===== src/rtl/demux.sv =====
// demux: registered 1-to-2 demultiplexer with a 2-entry FIFO per output channel
// Ports: clock/nreset (async active-low); datai/sel/validi/readyi input handshake;
// data1/valid1/ready1 and data2/valid2/ready2 per-channel output handshakes;
// count1/count2 wrapping counts of words delivered on each channel.
module demux #(
  parameter int WIDTH     = 32,
  parameter int CNT_WIDTH = 16
) (
  input  logic                 clock,
  input  logic                 nreset,
  input  logic [WIDTH-1:0]     datai,
  input  logic                 sel,
  input  logic                 validi,
  output logic                 readyi,
  output logic [WIDTH-1:0]     data1,
  output logic                 valid1,
  input  logic                 ready1,
  output logic [WIDTH-1:0]     data2,
  output logic                 valid2,
  input  logic                 ready2,
  output logic [CNT_WIDTH-1:0] count1,
  output logic [CNT_WIDTH-1:0] count2
);
  logic [WIDTH-1:0]     mem_q [2][2];
  logic [WIDTH-1:0]     mem_d [2][2];
  logic [1:0]           occ_q [2];
  logic [1:0]           occ_d [2];
  logic [CNT_WIDTH-1:0] cnt_q [2];
  logic [CNT_WIDTH-1:0] cnt_d [2];
  logic [1:0]           rp_q, rp_d, wp_q, wp_d;
  logic [1:0]           push, pop, rdy;
  assign rdy    = {ready2, ready1};
  // Only sel and registered occupancy: no combinational path from ready1/ready2.
  assign readyi = (sel ? occ_q[1] : occ_q[0]) != 2'd2;
  always_comb begin
    mem_d = mem_q;
    occ_d = occ_q;
    cnt_d = cnt_q;
    rp_d  = rp_q;
    wp_d  = wp_q;
    push  = '0;
    pop   = '0;
    for (int c = 0; c < 2; c++) begin
      push[c] = validi && readyi && (c == 0 ? !sel : sel);
      pop[c]  = (occ_q[c] != 2'd0) && rdy[c];
      if (push[c]) mem_d[c][wp_q[c]] = datai;
      wp_d[c]  = wp_q[c] ^ push[c];
      rp_d[c]  = rp_q[c] ^ pop[c];
      occ_d[c] = occ_q[c] + {1'b0, push[c]} - {1'b0, pop[c]};
      cnt_d[c] = cnt_q[c] + {{(CNT_WIDTH-1){1'b0}}, pop[c]};
    end
  end
  always_ff @(posedge clock or negedge nreset) begin
    if (!nreset) begin
      mem_q <= '{default: '0};
      occ_q <= '{default: '0};
      cnt_q <= '{default: '0};
      rp_q  <= '0;
      wp_q  <= '0;
    end else begin
      mem_q <= mem_d;
      occ_q <= occ_d;
      cnt_q <= cnt_d;
      rp_q  <= rp_d;
      wp_q  <= wp_d;
    end
  end
  assign data1  = mem_q[0][rp_q[0]];
  assign data2  = mem_q[1][rp_q[1]];
  assign valid1 = occ_q[0] != 2'd0;
  assign valid2 = occ_q[1] != 2'd0;
  assign count1 = cnt_q[0];
  assign count2 = cnt_q[1];
endmodule


===== config.mk =====
export PLATFORM = asap7
export DESIGN_NAME = demux
export DESIGN_NICKNAME = d
export VERILOG_FILES = /design/src/rtl/demux.sv
export SDC_FILE = /design/constraint.sdc
export NUM_CORES = 1
export LEC_CHECK = 0
export ABC_AREA = 1
export BUFFER_PORTS_ARGS = -buffer_cell BUFx2_ASAP7_75t_R
export CAP_MARGIN = 20
export CELL_PAD_IN_SITES_DETAIL_PLACEMENT = 0
export CELL_PAD_IN_SITES_GLOBAL_PLACEMENT = 1
export CORE_MARGIN = 0.75
export CORE_UTILIZATION = 42
export CORNER = WC
export CTS_CLUSTER_SIZE = 30
export DETAILED_ROUTE_END_ITERATION = 8
export GPL_TIMING_DRIVEN = 1
export HOLD_SLACK_MARGIN = 5.0
export PLACE_DENSITY = 0.83
export SETUP_SLACK_MARGIN = 2.0
export SLEW_MARGIN = 20
export SYNTH_ARGS = -nofsm -noshare
export SYNTH_HDL_FRONTEND = slang
export SYNTH_SLANG_ARGS = --single-unit
export TNS_END_PERCENT = 1

===== constraint.sdc =====
# times in ps, capacitances in fF
create_clock -name clock -period 380 [get_ports clock]
set_input_delay 76 -clock clock [delete_from_list [all_inputs] [get_ports clock]]
set_output_delay 76 -clock clock [all_outputs]
set_load 3 [all_outputs]

==> impl_metrics.py, run 1 <==
metrics = {
    "cells_and_area": {
        "post-route-util": 0.556,
        "multi_input_area_um2": 50.6,
        "area_delta_synth_final_pct": 30.9,
        "n_antenna_cell": 0,
        "final_cell_mix": "188 x NOR2x1, 168 x DFFASRHQNx1, 168 x TIEHIx1",
        "regArea_um2": 63.7,
        "layout_commonest_cell": "NOR2x1",
        "drive_above_1_share": 0.311,
        "nFillCells": 1579,
        "stdcell_area_um2": 162,
        "fin_nets": 1319,
    },
    "grt": {
        "gr-total-overflow": 0,
        "grt_pass1_vias": 8144,
        "track_usage": 0.0887,
        "grt_max_degree": 66,
        "grt_pass1_wl_um": 3960,
    },
    "critical_path": {
        "critical_path.max_fanout": 2,
        "cp-end-kind": "primary output",
        "cp_slowest_cell": "DFFASRHQNx1",
        "cp_num_buf_inv": 3,
        "path_class": "flip-flop to primary output",
        "crit_path_start_kind": "flip-flop",
        "crit_arrival_ps": 397,
        "crit_chain": "INVx2 > BUFx2 > AND2x2 > NOR2x1 > AO21x1 > BUFx3",
        "required_ps": 304,
        "crit_family": "flip-flops",
        "slowest_delay_ps": 101,
        "reg2reg_slack_ps": -39,
    },
    "timing": {
        "setup_ws_ps": -93.0,
        "tns_ps": -7708,
        "max_slew_margin": 0.498,
        "setup_viol": 181,
        "finClkSkew_ps": 9.67,
        "clock.fmax_mhz": 2110,
        "finalCriticalPeriod_ps": 473,
        "period_share": 1.24,
        "rsz0062_at_grt": "yes",
        "tightest_slew_ps": 161,
        "whs_ps": 13.2,
        "timing.final.max_slew_violations": 0,
        "hold_violations": 0,
    },
    "detailed_routing": {
        "ant_nets": 0,
        "drc": 0,
        "via_per_inst": 6.08,
        "drt-pass1-iter-count": 2,
        "vias": 8632,
        "routed_wl_um": 2450,
        "post_drt_wl_per_cell_um": 1.73,
        "drt_iter0_drc": 160,
    },
    "synthesis": {
        "yosysSeqAreaShare": 0.514,
        "syn_area_per_cell_um2": 0.142,
        "ys_ff_latch": 168,
        "syn_area_um2": 124,
        "synthCells": 873,
        "synthFlopType": "DFFASRHQNx1",
        "ys_warn_count": 1,
        "synthArstFlopShare": 1.00,
        "ys_types": 27,
    },
    "die": {
        "start_util": 0.425,
        "row_count": 63,
        "core_um2": 292,
        "dieWidth_um": 18.7,
        "io_pins": 137,
        "die_y_um": 18.7,
        "die-area_um2": 349,
    },
    "run_status": {
        "outcome": "finished, violations left",
        "violations": "negative setup slack",
    },
    "clocking": {
        "cts_buffer_depth": 2,
        "clock-sinks": 168,
        "clkTransAtPathRegs_ps": 29,
        "htreeDepth": 4,
        "clk_latency_ps": 127,
        "cts_tree": "done",
        "cts-root-buf": "BUFx4",
        "cts_buffers": 17,
    },
    "pwr": {
        "p_leak_uw": 1.63,
        "irDropWorstVdd_mv": 5.70,
        "power_density_nw_per_um2": 14600,
    },
    "min_path": {
        "hp-class": "primary input to flip-flop",
    },
    "placement": {
        "gp_routability_congestion": 0.532,
        "port_buffers": 136,
        "place_ws_ps": -7.76,
        "hpwl_um": 1640,
        "dpl_cell_area_um2": 146,
    },
    "flow_run": {
        "cap_violations": 0,
    },
}
==> area by class of cell <==
cell class / count / area share
Multi-Input combinational cell: 521 / 0.312
Timing Repair Buffer: 261 / 0.150
Inverter: 144 / 0.0406
Clock buffer: 21 / 0.0258
Clock inverter: 11 / 0.0114
Sequential cell: 168 / 0.392
Tie cell: 168 / 0.0453
Tap cell: 126 / 0.0226
==> power by group <==
part	leakage (µW)	internal (µW)	switching, µW
sequential	0.410	670	118
combinational	1.11	610	605
clock	0.108	196	172
total	1.63	1480	895
==> per-stage QoR <==
step / cells / power [µW]
3_5_place_dp: 1315 / 1870
4_1_cts: 1393 / 2360
5_1_grt: 1420 / 2470
2_1_floorplan: 1040 / 1610
6_report: 1420 / 2370
3_3_place_gp: 1315 / 1860
==> flip-flops by register name (all words and copies together) (netlist names) <==
| name | flops |
|---|---|
| wp_q | 2 |
| count1 | 16 |
| count2 | 16 |
| mem_q | 128 |
| occ_q | 4 |
| rp_q | 2 |
==> cells in the mapped netlist, types with 2 or more instances <==
cell         number  area [µm²]
NOR2x1          189        16.5
DFFASRHQNx1     168        63.7
AO21x1          157        13.7
INVx1           141        6.17
NAND2x1          58        5.07
OA21x2           35        3.57
XOR2x2           30        4.81
BUFx2            20        1.46
AND2x2           10       0.875
BUFx6f           10        1.46
AND3x1            9       0.787
BUFx3             6       0.525
AO21x2            5       0.510
AOI21x1           5       0.583
NAND3x1           5       0.802
NOR3x1            5       0.802
AOI211x1          3       0.525
BUFx5             3       0.350
NAND2x2           3       0.437
INVx2             2       0.117
OAI21x1           2       0.233
XNOR2x2           2       0.321
==> logic make-up after synthesis <==
family	synth area share
AO/OA/AOI/OAI	0.154
flip-flops	0.514
buffers and inverters	0.0819
AND/OR/NAND/NOR	0.208
other	0.000353
XOR/XNOR	0.0414
==> worst reg2reg max path, delay by kind of cell, from the launching register on <==
kind / cells / stage delay (ps)
AOI/OAI and AO/OA: 2 / 94
DFF: 1 / 97
buffers and inverters: 3 / 112
and+or+nand+nor: 2 / 84
==> routing by layer <==
layer	share of wire	up-vias	track usage	routed length, µm
M1	-	3322	-	-
M2	0.40	4781	0.211	983
M3	0.48	448	0.173	1170
M4	0.095	81	0.0307	233
M5	0.028	0	0.0234	69
M6	0	0	0	0
M7	0	-	0	0
==> final timing paths <==
check / startpoint / cells after the start / to
setup / recovery: occ_q[3] / 6 / readyi
min in group asynchronous: nreset / 4 / mem_q[98]
setup reg to reg: occ_q[0] / 7 / mem_q[7]
hold reg to reg: count2[14] / 1 / count2[14]
max in group asynchronous: nreset / 4 / mem_q[62]
hold / removal: datai[12] / 3 / mem_q[76]
==> what timing repair did <==
action | CTS | global route
hold buffers | 34 | 27
setup endpoints to repair | 156 | 249
setup buffers | 6 | 0
pin swaps | 21 | 7
gates cloned | 6 | 0
hold endpoints to repair | 129 | 30
(Power assumes the default switching activity.)
==> inputs of run 2 (changes only) <==
Settings changed: SLEW_MARGIN 20 to not set, TNS_END_PERCENT 1 to 5.
==> run 2 against run 1 <==
  * The flow still finishes with violations (negative setup slack)
  * Sequential cell count stayed put
  * Cell area is 1.1% lower
  * Fmax is 0.72% higher
  * Clock power is 8.4% lower
  * Critical path depth stayed put
  * Count of clock-buffer cells in the layout is 2 lower
  * Global-route usage is 0.10 points lower
==> impl_metrics.py, run 2 (same netlist as run 1, synthesis figures left out) <==
metrics = {
    "run_status": {
        "outcome": "finished, violations left",
        "violations": "negative setup slack",
    },
    "critical_path": {
        "crit_chain": "INVx2 > BUFx3 > AND2x2 > NOR2x1 > AO21x1 > BUFx3",
        "reg2reg_slack_ps": -42,
        "cp_common_cell": "BUFx3",
        "critical_path.max_fanout": 2,
        "cp_num_buf_inv": 3,
        "crit_family": "flip-flops",
        "slowest_delay_ps": 102,
        "cp_slowest_cell": "DFFASRHQNx1",
        "crit_arrival_ps": 394,
        "cp-end-kind": "primary output",
        "path_class": "flip-flop to primary output",
        "crit_path_start_kind": "flip-flop",
        "required_ps": 304,
    },
    "placement": {
        "port_buffers": 136,
        "dpl_cell_area_um2": 146,
        "dp_cells": 1314,
        "place_ws_ps": -15.7,
        "gp_routability_congestion": 0.529,
        "hpwl_um": 1670,
    },
    "die": {
        "io_pins": 137,
        "die-area_um2": 349,
        "row_count": 63,
        "core_um2": 292,
        "dieWidth_um": 18.7,
        "start_util": 0.425,
        "die_y_um": 18.7,
    },
    "clocking": {
        "cts-root-buf": "BUFx4",
        "cts_tree": "done",
        "htreeDepth": 4,
        "clock-sinks": 168,
        "cts_buffers": 17,
        "clk_latency_ps": 126,
        "clkTransAtPathRegs_ps": 27,
        "cts_buffer_depth": 2,
    },
    "cells_and_area": {
        "layout_commonest_cell": "NOR2x1",
        "area_delta_synth_final_pct": 29.4,
        "final_cell_mix": "188 x NOR2x1, 168 x DFFASRHQNx1, 168 x TIEHIx1",
        "stdcell_count": 1400,
        "largest_register_ffs": 128,
        "fin_nets": 1300,
        "drive_above_1_share": 0.300,
        "n_antenna_cell": 0,
        "regMostFlops": "mem_q",
        "post-route-util": 0.549,
        "stdcell_area_um2": 160,
    },
    "grt": {
        "grt_pass1_wl_um": 3920,
        "track_usage": 0.0877,
        "grt_pass1_vias": 8073,
        "gr-total-overflow": 0,
        "grt_max_degree": 49,
    },
    "pwr": {
        "irDropWorstVdd_mv": 5.08,
        "power_density_nw_per_um2": 14700,
        "power_uw": 2370,
        "p_leak_uw": 1.62,
    },
    "timing": {
        "hold_violations": 0,
        "clock.fmax_mhz": 2130,
        "finalCriticalPeriod_ps": 470,
        "max_slew_margin": 0.611,
        "tightest_slew_ps": 124,
        "setup_ws_ps": -89.6,
        "period_share": 1.24,
        "rsz0062_at_grt": "yes",
        "timing.final.max_slew_violations": 0,
        "finClkSkew_ps": 9.78,
        "setup_viol": 153,
    },
    "detailed_routing": {
        "post_drt_wl_per_cell_um": 1.77,
        "vias": 8521,
        "m4_length_um": 244,
        "m2_length_um": 983,
        "via_per_inst": 6.09,
        "routed_wl_um": 2480,
        "drt_iter0_drc": 144,
        "drc": 0,
        "drt-pass1-iter-count": 4,
        "m3_length_um": 1200,
        "ant_nets": 0,
    },
    "min_path": {
        "hp-class": "primary input to asynchronous set/reset pin",
    },
    "flow_run": {
        "cap_violations": 0,
    },
}
## run 2: changes by cell type in the layout (fill, tap and decap cells not counted), sizes merged
cell / change
BUF: -21
INV: +3
CKINVDC: -2
## run 2: routing by layer
metal	vias to the layer above	track usage	part of all wire
M1	3284	-	-
M2	4716	0.210	0.40
M3	445	0.174	0.48
M4	76	0.0285	0.099
M5	0	0.0191	0.021
M6	0	0	0
M7	-	0	0
## run 2: final cells by class
cell class                      instances  area, µm²
Sequential cell                       168       63.7
Multi-Input combinational cell        521       50.4
Fill cell                            1543        132
Tie cell                              168       7.35
Clock buffer                           19       3.75
Inverter                              144       6.62
Tap cell                              126       3.67
Timing Repair Buffer                  242       23.7
Clock inverter                         12       1.34
## run 2: stage by stage
step | hold WS [ps] | setup TNS (ps)
after detailed placement | 88.6 | -301
after floorplan | 47.8 | -5353
after global routing | 5.32 | -10421
after global placement | 84.8 | -68.9
after CTS | 7.99 | -6328
final | 9.21 | -7469
## run 2: worst paths after layout
kind | to | startpoint | cells after the start
setup / recovery | readyi | occ_q[3] | 6
hold / removal | mem_q[115] | nreset | 3
setup reg to reg | mem_q[117] | occ_q[3] | 8
hold reg to reg | count2[14] | count2[14] | 1
max in group asynchronous | mem_q[92] | nreset | 3
min in group clock | mem_q[83] | datai[19] | 3
## run 2: worst register-to-register path, delay by kind of cell, from the launching register on
family | cells | stage delay, ps
AO/OA/AOI/OAI | 2 | 83
buffers and inverters | 5 | 171
flip-flops | 1 | 102
AND/OR/NAND/NOR | 1 | 32
## run 2: power by group
part | internal, µW | switching (µW)
sequential | 670 | 118
combinational | 633 | 606
clock | 174 | 162
total | 1480 | 886
## run 2: repair_timing
action                                  CTS  global route
setup buffers                             7             1
hold endpoints to repair                112             8
gates cloned                              4             1
hold buffers                             34             8
endpoints found under the setup margin  176           245
pin swaps                                12             1
